File: config.mk
export PLATFORM = asap7
export DESIGN_NAME = apb_uart_core
export DESIGN_NICKNAME = d
export VERILOG_FILES = /design/src/rtl/apb_uart_core.sv
export SDC_FILE = /design/constraint.sdc
export NUM_CORES = 1
export LEC_CHECK = 0
export ABC_AREA = 1
export BUFFER_PORTS_ARGS = -buffer_cell BUFx2_ASAP7_75t_R
export CAP_MARGIN = 20
export CORE_MARGIN = 0.75
export CORE_UTILIZATION = 50
export CORNER = WC
export CTS_CLUSTER_DIAMETER = 30
export CTS_CLUSTER_SIZE = 14
export DETAILED_ROUTE_END_ITERATION = 10
export PLACE_DENSITY = 0.71
export SYNTH_ARGS = -nofsm -noshare
export SYNTH_HDL_FRONTEND = slang
export SYNTH_SLANG_ARGS = --single-unit
File: constraint.sdc
# times in ps, capacitances in fF
create_clock -name PCLK -period 915 [get_ports PCLK]
set_input_delay 183 -clock PCLK [delete_from_list [all_inputs] [get_ports PCLK]]
set_output_delay 183 -clock PCLK [all_outputs]
set_load 0.5 [all_outputs]
File: src/rtl/apb_uart_core.sv
// UART 8N1 transmitter and receiver behind an APB-style select.
// TX starts on a write to TX_ADDR; RX runs continuously and exposes the last good byte.
module apb_uart_core #(
    parameter int         C       = 87,
    parameter logic [7:0] TX_ADDR = 8'h02,
    parameter logic [7:0] RX_ADDR = 8'h01
) (
    input  logic       PCLK,
    input  logic       PRESETn,
    input  logic       PSEL,
    input  logic       PENABLE,
    input  logic [7:0] PADDR,
    input  logic       PWRITE,
    input  logic [7:0] PWDATA,
    output logic [7:0] PRDATA,
    input  logic       rx_serial,
    output logic       tx_serial,
    output logic       tx_active,
    output logic       tx_done,
    output logic       rx_done,
    output logic [7:0] rx_data
);
    localparam int CW = (C > 2) ? $clog2(C) : 1;
    localparam logic [CW-1:0] CNT_LAST = CW'(C - 1);
    localparam logic [CW-1:0] CNT_MID  = CW'((C - 1) / 2);

    typedef enum logic [2:0] {S_IDLE, S_START, S_DATA, S_STOP, S_CLEANUP} state_e;

    state_e          tx_state_q;
    logic [CW-1:0]   tx_cnt_q;
    logic [2:0]      tx_bit_q;
    logic [7:0]      tx_data_q;
    logic            tx_serial_q, tx_active_q, tx_done_q;

    state_e          rx_state_q;
    logic [CW-1:0]   rx_cnt_q;
    logic [2:0]      rx_bit_q;
    logic [7:0]      rx_shift_q, rx_data_q;
    logic [1:0]      rx_sync_q;
    logic            rx_done_q;

    logic tx_start;
    logic rx_bit;

    assign tx_start = PSEL & PENABLE & PWRITE & (PADDR == TX_ADDR);
    assign rx_bit   = rx_sync_q[1];

    always_ff @(posedge PCLK or negedge PRESETn) begin
        if (!PRESETn) begin
            tx_state_q  <= S_IDLE;
            tx_cnt_q    <= '0;
            tx_bit_q    <= '0;
            tx_data_q   <= '0;
            tx_serial_q <= 1'b1;
            tx_active_q <= 1'b0;
            tx_done_q   <= 1'b0;
        end else begin
            case (tx_state_q)
                S_IDLE: begin
                    tx_serial_q <= 1'b1;
                    tx_done_q   <= 1'b0;
                    tx_cnt_q    <= '0;
                    tx_bit_q    <= '0;
                    if (tx_start) begin
                        tx_data_q   <= PWDATA;
                        tx_serial_q <= 1'b0;
                        tx_active_q <= 1'b1;
                        tx_state_q  <= S_START;
                    end
                end
                S_START: begin
                    if (tx_cnt_q == CNT_LAST) begin
                        tx_cnt_q    <= '0;
                        tx_serial_q <= tx_data_q[0];
                        tx_state_q  <= S_DATA;
                    end else begin
                        tx_cnt_q <= tx_cnt_q + CW'(1);
                    end
                end
                S_DATA: begin
                    if (tx_cnt_q == CNT_LAST) begin
                        tx_cnt_q <= '0;
                        if (tx_bit_q == 3'd7) begin
                            tx_bit_q    <= '0;
                            tx_serial_q <= 1'b1;
                            tx_state_q  <= S_STOP;
                        end else begin
                            tx_bit_q    <= tx_bit_q + 3'd1;
                            tx_serial_q <= tx_data_q[tx_bit_q + 3'd1];
                        end
                    end else begin
                        tx_cnt_q <= tx_cnt_q + CW'(1);
                    end
                end
                S_STOP: begin
                    if (tx_cnt_q == CNT_LAST) begin
                        tx_cnt_q    <= '0;
                        tx_done_q   <= 1'b1;
                        tx_active_q <= 1'b0;
                        tx_state_q  <= S_CLEANUP;
                    end else begin
                        tx_cnt_q <= tx_cnt_q + CW'(1);
                    end
                end
                S_CLEANUP: begin
                    tx_done_q  <= 1'b0;
                    tx_state_q <= S_IDLE;
                end
                default: tx_state_q <= S_IDLE;
            endcase
        end
    end

    // Synchronizer resets high so a reset never looks like a start bit.
    always_ff @(posedge PCLK or negedge PRESETn) begin
        if (!PRESETn) begin
            rx_sync_q  <= 2'b11;
            rx_state_q <= S_IDLE;
            rx_cnt_q   <= '0;
            rx_bit_q   <= '0;
            rx_shift_q <= '0;
            rx_data_q  <= '0;
            rx_done_q  <= 1'b0;
        end else begin
            rx_sync_q <= {rx_sync_q[0], rx_serial};
            case (rx_state_q)
                S_IDLE: begin
                    rx_done_q <= 1'b0;
                    rx_cnt_q  <= '0;
                    rx_bit_q  <= '0;
                    if (!rx_bit) rx_state_q <= S_START;
                end
                S_START: begin
                    if (rx_cnt_q == CNT_MID) begin
                        rx_cnt_q   <= '0;
                        rx_state_q <= rx_bit ? S_IDLE : S_DATA;
                    end else begin
                        rx_cnt_q <= rx_cnt_q + CW'(1);
                    end
                end
                S_DATA: begin
                    if (rx_cnt_q == CNT_LAST) begin
                        rx_cnt_q   <= '0;
                        rx_shift_q <= {rx_bit, rx_shift_q[7:1]};
                        if (rx_bit_q == 3'd7) begin
                            rx_bit_q   <= '0;
                            rx_state_q <= S_STOP;
                        end else begin
                            rx_bit_q <= rx_bit_q + 3'd1;
                        end
                    end else begin
                        rx_cnt_q <= rx_cnt_q + CW'(1);
                    end
                end
                S_STOP: begin
                    if (rx_cnt_q == CNT_LAST) begin
                        rx_cnt_q   <= '0;
                        rx_state_q <= S_CLEANUP;
                        if (rx_bit) begin
                            rx_data_q <= rx_shift_q;
                            rx_done_q <= 1'b1;
                        end
                    end else begin
                        rx_cnt_q <= rx_cnt_q + CW'(1);
                    end
                end
                S_CLEANUP: begin
                    rx_done_q  <= 1'b0;
                    rx_state_q <= S_IDLE;
                end
                default: rx_state_q <= S_IDLE;
            endcase
        end
    end

    assign tx_serial = tx_serial_q;
    assign tx_active = tx_active_q;
    assign tx_done   = tx_done_q;
    assign rx_done   = rx_done_q;
    assign rx_data   = rx_data_q;
    assign PRDATA    = (PSEL & ~PWRITE & (PADDR == RX_ADDR)) ? rx_data_q : 8'h00;
endmodule

### Yosys cells after proc, flatten, opt, wreduce, memory -nomap -nowiden

Index checks and enable logic that the tools add are counted.

| storage, ports and cells | value |
|---|---|
| bits of input ports | 22 |
| latch bits | 0 |
| flip-flop bits (word level) | 56 |
| bits in writable memories | 0 |
| word-level logic and storage cells | 116 |
| ROM bits | 0 |
| memories | 0 |

| operators by class | value |
|---|---|
| shifts and indexed selects | 0 |
| $lt $le $gt $ge | 1 |
| reduce and logical (&&, ||, !) cells | 25 |
| muxes and demuxes | 40 |
| bitwise gates (word level) | 6 |
| div/mod/pow operators | 0 |
| add/sub/neg operators | 4 |
| equality and inequality tests | 26 |
| $mul | 0 |

Operators with widths:

| kind | count |
|---|---|
| two-way mux 3 bit | 14 |
| one-hot mux 3 bit (4 select lines) | 2 |
| inequality test 2 bit, second input constant | 11 |
| two-way mux 7 bit | 3 |
| one-hot mux 7 bit (3 select lines) | 1 |
| adder 7 x 1 -> 7 bit, second input constant | 2 |
| equality test 7 bit, second input constant | 2 |
| one-hot mux 7 bit (2 select lines) | 1 |
| equality test 3 x 2 -> 1 bit, second input constant | 4 |
| equality test 3 bit, second input constant | 4 |
| one-hot mux 3 bit (2 select lines) | 2 |
| AND reduction 3 bit | 4 |
| nonzero test 2 bit | 6 |
| two-way mux 1 bit | 10 |
| AND reduction 2 bit | 5 |
| AND reduction 5 bit | 2 |
| equality test 8 x 1 -> 1 bit, second input constant | 1 |
| equality test 8 x 2 -> 1 bit, second input constant | 1 |
| two-way mux 8 bit | 1 |
| equality test 7 x 6 -> 1 bit, second input constant | 1 |
| adder 3 x 1 -> 3 bit, second input constant | 2 |
| equality test 3 x 1 -> 1 bit, second input constant | 2 |
| logical NOT 3 bit | 2 |
| one-hot mux 1 bit (2 select lines) | 3 |
| 9 further kinds | 16 |

### Depth between registers and ports, before layout

Gate-level depths: netlist of run 1.

| depth | value |
|---|---|
| depth in word-level cells | 6 |
| mapped depth | 9 |

### Least setup slack after synthesis of run 1

Ideal clock, no wire load.

| timing | value |
|---|---|
| kind | input to output |
| start point | input port PADDR[6] |
| end point | output port PRDATA[0] |
| arrival | 343.6 ps |
| slack | 388.4 ps |
| path buffers | 1 |
| cell stages on the path | 4 |
| cells stage by stage | NOR2x1 > AND3x1 > BUFx2 > AND4x1 |

| between the ends | value |
|---|---|
| cells in the longest elaborated chain, start to end | 3 |

Ends and longest elaborated chain:

| element | RTL line | source |
|---|---|---|
| start: declaration | 12 | `input logic [7:0] PADDR,` |
| equality test 8 x 1 -> 1 bit | 181 | `assign PRDATA = (PSEL & ~PWRITE & (PADDR == RX_ADDR)) ? rx_data_q : 8'h00;` |
| AND 1 bit | 181 |  |
| two-way mux 8 bit | 181 |  |
| end: declaration | 15 | `output logic [7:0] PRDATA,` |

Every way passes these cells.

### Worst setup path in the final report of run 1

| timing | value |
|---|---|
| start point | input port PADDR[6] |
| end point | output port PRDATA[7] |

Same word-level chain as after synthesis.

==> out/qor.yml, run 1 <==
clocking:
  cts_tree: "done"
  cts.repair.resized: 0
  clk_pin_slew_ps: 80
  clk_latency_ps: 90
  clock-sinks: 56
  postCtsHoldBufs: 0
  htree_levels: 2
  cts_setup_buffers: 0
  cts_buffers: 5
  cts-root-buf: "BUFx2"
  clk_path_buf_depth: 2
synthesis:
  yosysTopAreaCell: "DFFASRHQNx1"
  ys_seq_elements: 56
  synth_area_leaders: "DFFASRHQNx1 44%, NAND2x1 8.4%, NOR2x1 6.8%"
  ys_seq_area_frac: 0.444
  synthCells: 347
  yosysUniqueCellTypes: 33
  synth_simple_gate_area_frac: 0.284
  syn-mean-instance-area_um2: 0.138
  ys_warn_count: 1
  synthAdderAreaFrac: 0
  synth_comb_area_leader: "simple AND/OR/NAND/NOR gates"
  synth_compound_area_frac: 0.173
  synth_xor_area_frac: 0.0134
  yosysTopAreaCellShare: 0.444
  synthArstFlopShare: 1.00
  synth_ff_type: "DFFASRHQNx1"
  synthesis.area_um2: 47.8
place:
  placed_cells: 506
  place.port_buffers: 41
  pre_cts_ws_ps: 326
  gp_congestion: 0.534
  hpwl_um: 573
setup_path:
  start_kind: "input port"
  worst_path_dominant_cell_family: "simple AND/OR/NAND/NOR gates"
  worstPathRequired_ps: 732
  crit_fanout: 11
  slowest_delay_ps: 90
  crit_buf_inv: 2
  slowest_stage: "AND3x1"
  critPathKind: "in2out"
  end_kind: "output port"
  cpMostUsedCell: "BUFx2"
  arrival_ps: 408
  path_cells: "BUFx2 -> NOR2x1 -> AND3x1 -> AND4x1 -> BUFx2"
global_route:
  first_global_vias: 2940
  grt_max_degree: 37
  grt_pass1_wl_um: 1270
  grt.total_usage: 0.0761
  grt_overflow: 0
final_layout:
  mostFrequentLayoutCell: "INVx1"
  drive_gt1_frac: 0.218
  nets: 465
  final_cells: 514
  final_cell_mix: "59 x INVx1, 56 x DFFASRHQNx1, 56 x TIEHIx1, 46 x NAND2x1, 46 x BUFx2"
  diodes: 0
  syn2layout_area_growth_pct: 15.5
routing:
  vias: 3029
  first_pass_iters: 2
  antenna_left: 0
  vias_per_cell: 5.89
  drcViolationCount: 0
  wl_per_cell_um: 1.41
  drt-total-wl_um: 726
  drt_iter0_markers: 52
power_and_ir_drop:
  finalPower_mw: 0.132
  ir_worst_vdd_v: 0.000987
  powerDensity_mw_per_mm2: 2390
  p_clk_frac: 0.210
  combPwrFrac: 0.410
  power.switching_mw: 0.0567
  cellLeakagePower_nw: 538
  p_int_mw: 0.0748
  swShare: 0.429
  pwr-share-seq: 0.380
floorplanning:
  core_area_um2: 91.9
  rows: 35
  start_util: 0.520
  fp.dieW_um: 11.3
  top_level_ports: 42
  die_area_um2: 127
  die_h_um: 11.3
sta:
  setup_viol: 0
  fin_crit_sh: 0.646
  finClkSkew_ps: 11.1
  slew_headroom: 0.296
  timing_hold_violations_final: 0
  setup_tns_ps: 0
  slew_violations: 0
  tightest_slew_ps: 225
  layout_setup_ws_ps: 324
  fin_crit_ps: 591
  fmax_mhz: 1690
  grt_setup_unrepaired: "no"
worst_hold_path:
  hold_path.class: "reg2reg"
flow_run:
  drv_cap: 0
run_status:
  status: "finished clean"
[worst paths after layout]
| check | cells after the start | to | slack (ps) | start |
|---|---|---|---|---|
| worst max-delay path | 5 | PRDATA[7] | 324 | PADDR[6] |
| worst min-delay path | 1 | rx_sync_q[1] | 67 | rx_sync_q[0] |
| worst min register to register | 1 | rx_sync_q[1] | 67 | rx_sync_q[0] |
| min in group asynchronous | 1 | tx_bit_q[0] | 104 | PRESETn |
| max in group asynchronous | 2 | rx_shift_q[7] | 646 | PRESETn |
| worst max register to register | 5 | rx_bit_q[0] | 449 | rx_state_q[2] |
[cell usage after synthesis (2+ instances only)]
| cell | count |
|---|---|
| AND2x2 | 11 |
| NOR3x1 | 2 |
| AO21x1 | 17 |
| OR3x1 | 3 |
| AND3x1 | 10 |
| INVx1 | 59 |
| NOR2x1 | 37 |
| AOI22x1 | 2 |
| DFFASRHQNx1 | 56 |
| OAI21x1 | 25 |
| NAND3x1 | 8 |
| AOI21x1 | 13 |
| NOR2x2 | 2 |
| INVx2 | 4 |
| BUFx6f | 4 |
| NAND2x2 | 4 |
| AO21x2 | 2 |
| OAI22x1 | 2 |
| NAND2x1 | 46 |
| INVx4 | 2 |
| XOR2x2 | 2 |
| AND4x1 | 9 |
| BUFx2 | 2 |
| OA21x2 | 14 |
| XNOR2x2 | 2 |
| AND2x4 | 2 |
[power by group through the flow]
stage / clock [mW] / sequential (mW) / combinational, mW
2_1_floorplan: 0 / 0.0507 / 0.0471
3_3_place_gp: 0 / 0.0513 / 0.0537
3_5_place_dp: 0 / 0.0514 / 0.0542
4_1_cts: 0.0284 / 0.0502 / 0.0544
5_1_grt: 0.0299 / 0.0506 / 0.0576
6_report: 0.0278 / 0.0501 / 0.0541
[worst register-to-register path: cells and delay by family, from the launching register on]
family	cells	stage delay [ps]
simple gates	4	245
flops	1	159
compound gates	1	38
[cell families after synthesis]
family | after synthesis
other cells | 1
buf+inv | 73
compound gates | 76
xor+xnor | 4
simple gates | 137
flops | 56
[sequential cells by signal, summed over array words and instances (netlist names), 2 cells and up]
name and flops:
tx_data_q 8, rx_data 8, rx_shift_q 8, rx_cnt_q 7, rx_sync_q 2, tx_cnt_q 7
rx_bit_q 3, tx_state_q 3, rx_state_q 3, tx_bit_q 3
[layout make-up]
| type | instances | area [um^2] |
|---|---|---|
| clock buffer | 6 | 0.569 |
| clock inverter | 2 | 0.408 |
| tie | 56 | 2.45 |
| sequential | 56 | 21.2 |
| timing repair buffer | 42 | 3.08 |
| tap | 70 | 2.04 |
| multi-input combinational | 217 | 22.5 |
| inverter | 65 | 2.99 |
| fill | 538 | 36.6 |
[through the flow]
stage | hold slack [ps] | util | area [um^2]
finish | 67.2 | 0.601 | 55.2
floorplan | 67.2 | - | 50.2
CTS | 69.1 | 0.601 | 55.2
global route | 65.5 | 0.601 | 55.2
detailed placement | 72.2 | 0.591 | 54.3
global placement | 69.3 | 0.591 | 54.3
[per-layer routing]
| layer | routed length [um] | share of wire | up-vias | track usage |
|---|---|---|---|---|
| M3 | 379 | 0.52 | 110 | 0.160 |
| M7 | 0 | 0 | - | 0 |
| M5 | 35 | 0.048 | 0 | 0.0238 |
| M2 | 270 | 0.37 | 1650 | 0.169 |
| M4 | 41 | 0.056 | 41 | 0.0178 |
| M1 | - | - | 1228 | - |
| M6 | 0 | 0 | 0 | 0 |
Note: power is estimated with default switching activity, not from simulation.
==> inputs of run 2 (changes only) <==
Settings changed: PLACE_DENSITY 0.71 to 0.74.
Clock period 915 ps to 480 ps, I/O delays scaled along.
==> run 2 against run 1 <==
  * Die area did not move
  * Hold slack got worse by 54 ps
  * Global-route usage rose by 0.059 points
  * Power rose by 87%
  * Clock-buffer cell count rose by 1
  * Cell area rose by 0.16%
  * Critical path depth did not move
  * Core utilization rose by 0.095 points
  * Largest power group unchanged
  * Cell count rose by 0.97%
  * Register-to-register slack got worse by 380 ps
  * Combinational power rose by 90%
  * Clock skew fell by 1.1 ps
==> out/qor.yml, run 2 (synthesis results as in run 1) <==
power_and_ir_drop:
  swShare: 0.426  # -0.00323
  ir_worst_vdd_v: 0.00173  # +75%
  p_int_mw: 0.141  # +89%
  combPwrFrac: 0.416  # +0.006
  cellLeakagePower_nw: 543  # +0.85%
  power.switching_mw: 0.105  # +86%
  finalPower_mw: 0.247  # +87%
  pwr-share-seq: 0.385  # +0.005
  powerDensity_mw_per_mm2: 4470  # +87%
  p_clk_frac: 0.199  # -0.011
routing:
  drt-total-wl_um: 736  # +1.4%
  drcViolationCount: 0  # unchanged
  vias: 3079  # +1.7%
  wl_per_cell_um: 1.42  # +0.40%
  drt_iter0_markers: 38  # -27%
  first_pass_iters: 2  # unchanged
  m2Wirelength_um: 273  # +1.1%
  wl_m3_um: 384  # +1.3%
  vias_per_cell: 5.93  # +0.67%
  antenna_left: 0  # unchanged
  dr_wl_m4_um: 47  # +15%
final_layout:
  seq_area_um2: 21.2  # unchanged
  fillCellCount: 517  # -3.9%
  drive_gt1_frac: 0.227  # +0.00870
  final_util: 0.602  # +0.000952
  mostFrequentLayoutCell: "INVx1"
  final_cell_mix: "59 x INVx1, 56 x DFFASRHQNx1, 56 x TIEHIx1, 52 x BUFx2, 46 x NAND2x1"
  final_cells: 519  # +0.97%
  post-route-cell-area_um2: 55.3  # +0.16%
  nets: 470  # +1.1%
  diodes: 0  # unchanged
  syn2layout_area_growth_pct: 15.7
  multiInputGateArea_um2: 22.5  # unchanged
setup_path:
  cpMostUsedCell: "BUFx2"
  startpoint: "PADDR[6]"
  start_kind: "input port"
  worst_path_dominant_cell_family: "simple AND/OR/NAND/NOR gates"
  path_cells: "BUFx2 -> NOR2x1 -> AND3x1 -> AND4x1 -> BUFx2"
  slowest_stage: "AND3x1"
  worstPathRequired_ps: 384  # -348 ps
  slowest_delay_ps: 95  # +4 ps
  crit_buf_inv: 2  # unchanged
  crit_fanout: 11  # unchanged
  critPathKind: "in2out"
  end_kind: "output port"
  worstReg2RegStart: "rx_state_q[2]"
  arrival_ps: 328  # -81 ps
run_status:
  status: "finished clean"
clocking:
  htree_levels: 2  # unchanged
  cts_setup_buffers: 0  # unchanged
  cts.repair.resized: 0  # unchanged
  cts_tree: "done"
  clock-sinks: 56  # unchanged
  postCtsHoldBufs: 1  # +1
  clk_latency_ps: 88  # -2 ps
  cts_buffers: 5  # unchanged
  clk_path_buf_depth: 2  # unchanged
  cts-root-buf: "BUFx2"
  clk_pin_slew_ps: 75  # -6 ps
sta:
  timing_hold_violations_final: 0  # unchanged
  tightest_slew_ps: 159  # -66.7 ps
  fin_crit_ps: 424
  layout_setup_ws_ps: 56.4  # -267 ps
  grt_setup_unrepaired: "no"
  holdWs_ps: 13.4  # -53.8 ps
  slew_violations: 0  # unchanged
  setup_viol: 0  # unchanged
  fin_crit_sh: 0.882
  fmax_mhz: 2360
  finClkSkew_ps: 9.99  # -1.07 ps
  setup_tns_ps: 0  # unchanged
  slew_headroom: 0.504  # +0.208
place:
  placed_cells: 510  # +0.79%
  place.port_buffers: 41  # unchanged
  gp_congestion: 0.539  # +0.94%
  place_area_um2: 54.5  # +0.54%
  pre_cts_ws_ps: 49.5  # -276 ps
  hpwl_um: 590  # +3.1%
worst_hold_path:
  hold_path.class: "in2async"
global_route:
  grt.total_usage: 0.0767  # +0.000594
  first_global_vias: 3019  # +2.7%
  grt_max_degree: 35  # -5.4%
  grt_overflow: 0  # unchanged
  grt_pass1_wl_um: 1270  # +0.63%
floorplanning:
  fp.dieW_um: 11.3  # unchanged
  core_area_um2: 91.9  # unchanged
  die_area_um2: 127  # unchanged
  top_level_ports: 42  # unchanged
  rows: 35  # unchanged
  start_util: 0.520  # unchanged
  die_h_um: 11.3  # unchanged
flow_run:
  drv_cap: 0  # unchanged
==> run 2: cell count changes in the layout (fill, tap and decap cells not counted) <==
cell / delta
BUFx2: +6
BUFx10: -1
BUFx8: +1
CKINVDCx5p33: -1
==> run 2: cell type report <==
class	instances	area share
multi-input cells	217	0.406
flip-flops and latches	56	0.384
repair buffers	47	0.0622
inverters	65	0.0540
tie cells	56	0.0443
well taps	70	0.0369
clock buffers	7	0.0111
clock inverters	1	0.00158
==> run 2: path summary, 6_finish.rpt <==
| check | endpoint | slack [ps] | cells after the start |
|---|---|---|---|
| hold reg to reg | rx_sync_q[1] | 66 | 1 |
| setup / recovery | PRDATA[1] | 56 | 5 |
| hold / removal | tx_bit_q[1] | 13 | 1 |
| min in group PCLK | rx_sync_q[0] | 19 | 2 |
| max in group asynchronous | tx_state_q[0] | 323 | 2 |
| setup reg to reg | rx_shift_q[7] | 69 | 6 |
==> run 2: metal layers <==
layer	GRT usage	up-vias	share of wire
M1	-	1238	-
M2	0.170	1693	0.37
M3	0.165	108	0.52
M4	0.0178	40	0.064
M5	0.0205	0	0.042
M6	0	0	0
M7	0	-	0
==> run 2: power groups by stage <==
stage	combinational, mW	sequential (mW)	clock, mW
2_1_floorplan	0.0895	0.0965	0
3_3_place_gp	0.101	0.0977	0
3_5_place_dp	0.103	0.0978	0
4_1_cts	0.103	0.0953	0.0505
5_1_grt	0.109	0.0960	0.0533
6_report	0.103	0.0952	0.0491
==> inputs of run 3 (changes only) <==
Settings changed: ABC_AREA 1 to default, PLACE_DENSITY 0.74 to 0.75.
==> run 3 against run 2 <==
  * First-iteration DRC count grew to 3.3 times the previous value
  * Clock-buffer cell count unchanged
  * Critical endpoint is now PRDATA[0]
  * Largest cell class is now registers
  * Area after synthesis fell by 7.3%
  * Critical path depth increased by 2
==> out/qor.yml, run 3 <==
routing:
  drt-total-wl_um: 756  # +2.7%
  vias: 3098  # +0.62%
  first_pass_iters: 3  # +1
  dr_wl_m4_um: 51  # +8.5%
  wl_m3_um: 406  # +5.7%
  wl_per_cell_um: 1.57  # +11%
  m2Wirelength_um: 258  # -5.5%
  vias_per_cell: 6.44  # +8.6%
  drt_iter0_markers: 125  # +230%
  antenna_left: 0  # unchanged
  drcViolationCount: 0  # unchanged
global_route:
  first_global_vias: 2970  # -1.6%
  grt.total_usage: 0.0811  # +0.00448
  grt_overflow: 0  # unchanged
  grt_max_degree: 37  # +5.7%
  grt_pass1_wl_um: 1300  # +2.1%
setup_path:
  end_kind: "output port"
  crit_buf_inv: 3  # +1
  critPathKind: "in2out"
  path_cells: "BUFx4f -> OR3x1 -> OR5x2 -> OR4x1 -> BUFx6f -> NOR2x1 -> BUFx3"
  worst_path_dominant_cell_family: "simple AND/OR/NAND/NOR gates"
  slowest_delay_ps: 77  # -18 ps
  arrival_ps: 382  # +54 ps
  slowest_stage: "OR5x2"
  crit_fanout: 8  # -3
  start_kind: "input port"
  worstPathRequired_ps: 384  # about the same
synthesis:
  yosysTopAreaCell: "DFFASRHQNx1"
  ys_seq_area_frac: 0.479  # +0.0351
  synthArstFlopShare: 1.00  # unchanged
  synth_area_leaders: "DFFASRHQNx1 48%, NAND2x1 6.3%, INVx1 4.4%"
  synth.most_common_cell: "DFFASRHQNx1"
  synth.top_cells.by_count: "56 x DFFASRHQNx1, 45 x INVx1, 32 x NAND2x1"
  synthesis.area_um2: 44.3  # -7.3%
  yosysUniqueCellTypes: 34  # +3.0%
  ys_warn_count: 1  # unchanged
  synthCells: 312  # -10%
  synth_ff_type: "DFFASRHQNx1"
  ys_seq_elements: 56  # unchanged
  syn-mean-instance-area_um2: 0.142  # +3.1%
  yosysTopAreaCellShare: 0.479  # +0.0351
floorplanning:
  top_level_ports: 42  # unchanged
  fp.dieW_um: 10.9  # -3.2%
  core_area_um2: 86.3  # -6.1%
  die_area_um2: 119  # -6.4%
  rows: 34  # -2.9%
  start_util: 0.514  # -0.00678
  die_h_um: 10.9  # -3.2%
sta:
  fin_crit_sh: 0.996  # +0.114
  fmax_mhz: 2090  # -11%
  timing_hold_violations_final: 0  # unchanged
  fin_crit_ps: 478  # +54.5 ps
  holdWs_ps: 14.2  # +0.890 ps
  slew_violations: 0  # unchanged
  grt_setup_unrepaired: "yes"
  finClkSkew_ps: 11.0  # +1.04 ps
  layout_setup_ws_ps: 1.91  # -54.5 ps
  slew_headroom: 0.452  # -0.0527
  setup_viol: 0  # unchanged
  tightest_slew_ps: 175  # +16.9 ps
clocking:
  clk_path_buf_depth: 2  # unchanged
  cts_buffers: 5  # unchanged
  cts_tree: "done"
  cts-root-buf: "BUFx2"
  htree_levels: 2  # unchanged
  clock-sinks: 56  # unchanged
  cts_setup_buffers: 0  # unchanged
  clk_latency_ps: 88  # about the same
  clk_pin_slew_ps: 78  # +3 ps
place:
  pre_cts_ws_ps: -21.2  # -70.7 ps
  hpwl_um: 578  # -2.1%
  placed_cells: 472  # -7.5%
  gp_congestion: 0.539  # about the same
  place.port_buffers: 41  # unchanged
worst_hold_path:
  hold_path.class: "in2async"
final_layout:
  final_cells: 481  # -7.3%
  nets: 434  # -7.7%
  drive_gt1_frac: 0.291  # +0.0634
  final_util: 0.610  # +0.00782
  fillCellCount: 481  # -7.0%
  syn2layout_area_growth_pct: 18.8
  final_cell_mix: "56 x DFFASRHQNx1, 56 x TIEHIx1, 45 x INVx1, 45 x BUFx2, 32 x NAND2x1"
  diodes: 0  # unchanged
run_status:
  status: "finished clean"
power_and_ir_drop:
  ir_worst_vdd_v: 0.00128  # -26%
  cellLeakagePower_nw: 593  # +9.2%
  powerDensity_mw_per_mm2: 2830  # -37%
flow_run:
  drv_cap: 0  # unchanged
[run 3: worst register-to-register path, stage by stage, from the launching register on]
cell	delay, ps
DFFASRHQNx1	140
NOR2x1	27
AND4x1	79
BUFx2	65
NAND2x2	42
NAND2x1	27
OA21x2	35
[run 3: worst paths after layout]
check,slack [ps],endpoint,cells past startpoint,startpoint
worst min-delay path,14,rx_shift_q[0],1,PRESETn
max in group asynchronous,312,tx_data_q[4],2,PRESETn
worst max-delay path,2,PRDATA[0],7,PADDR[4]
worst max register to register,43,rx_shift_q[7],6,rx_cnt_q[1]
worst min register to register,59,rx_sync_q[1],1,rx_sync_q[0]
min in group PCLK,17,rx_sync_q[0],2,rx_serial
[run 3: cell families after synthesis]
kind of cell / after synthesis / synth area share
and+or+nand+nor: 123 / 0.258
other: 1 / 0.000987
AOI/OAI and AO/OA: 66 / 0.164
DFF: 56 / 0.479
buffers and inverters: 61 / 0.0796
xor gates and xnor gates: 5 / 0.0181
[run 3: per-layer routing]
layer,GRT usage,vias to the layer above,share of wire
M1,-,1186,-
M2,0.166,1711,0.34
M3,0.180,157,0.54
M4,0.0187,44,0.067
M5,0.0292,0,0.054
M6,0,0,0
M7,0,-,0
[run 3: final cells by class]
cell class                      instances  area [um^2]  area share
Clock buffer                            7        0.773      0.0147
Timing Repair Buffer                   54         4.55      0.0865
Tie cell                               56         2.45      0.0466
Clock inverter                          1        0.102     0.00194
Inverter                               45         1.97      0.0374
Multi-Input combinational cell        194         19.6       0.372
Sequential cell                        56         21.2       0.403
Tap cell                               68         1.98      0.0377
[run 3: per-stage QoR]
stage                     instance area, um^2  power (mW)  setup TNS [ps]
final                                    52.6       0.149               0
after global routing                     52.6       0.155           -20.3
after CTS                                52.2       0.150           -1.44
after detailed placement                 51.2      0.0932            -153
after global placement                   51.2      0.0929            -110
after floorplan                          46.7      0.0877               0
[run 3: power by group]
part	switching, mW	internal, mW	total, mW
logic	0.0113	0.00825	0.0200
registers	0.00219	0.0695	0.0718
clock network	0.0338	0.0235	0.0573
total	0.0472	0.101	0.149
[run 3: repair_timing]
action                                  in CTS  in global routing
hold endpoints to repair                     1                  0
endpoints found under the setup margin       8                  8
hold buffers                                 1                  0
gates resized for setup                      6                 11
pin swaps                                    3                  0
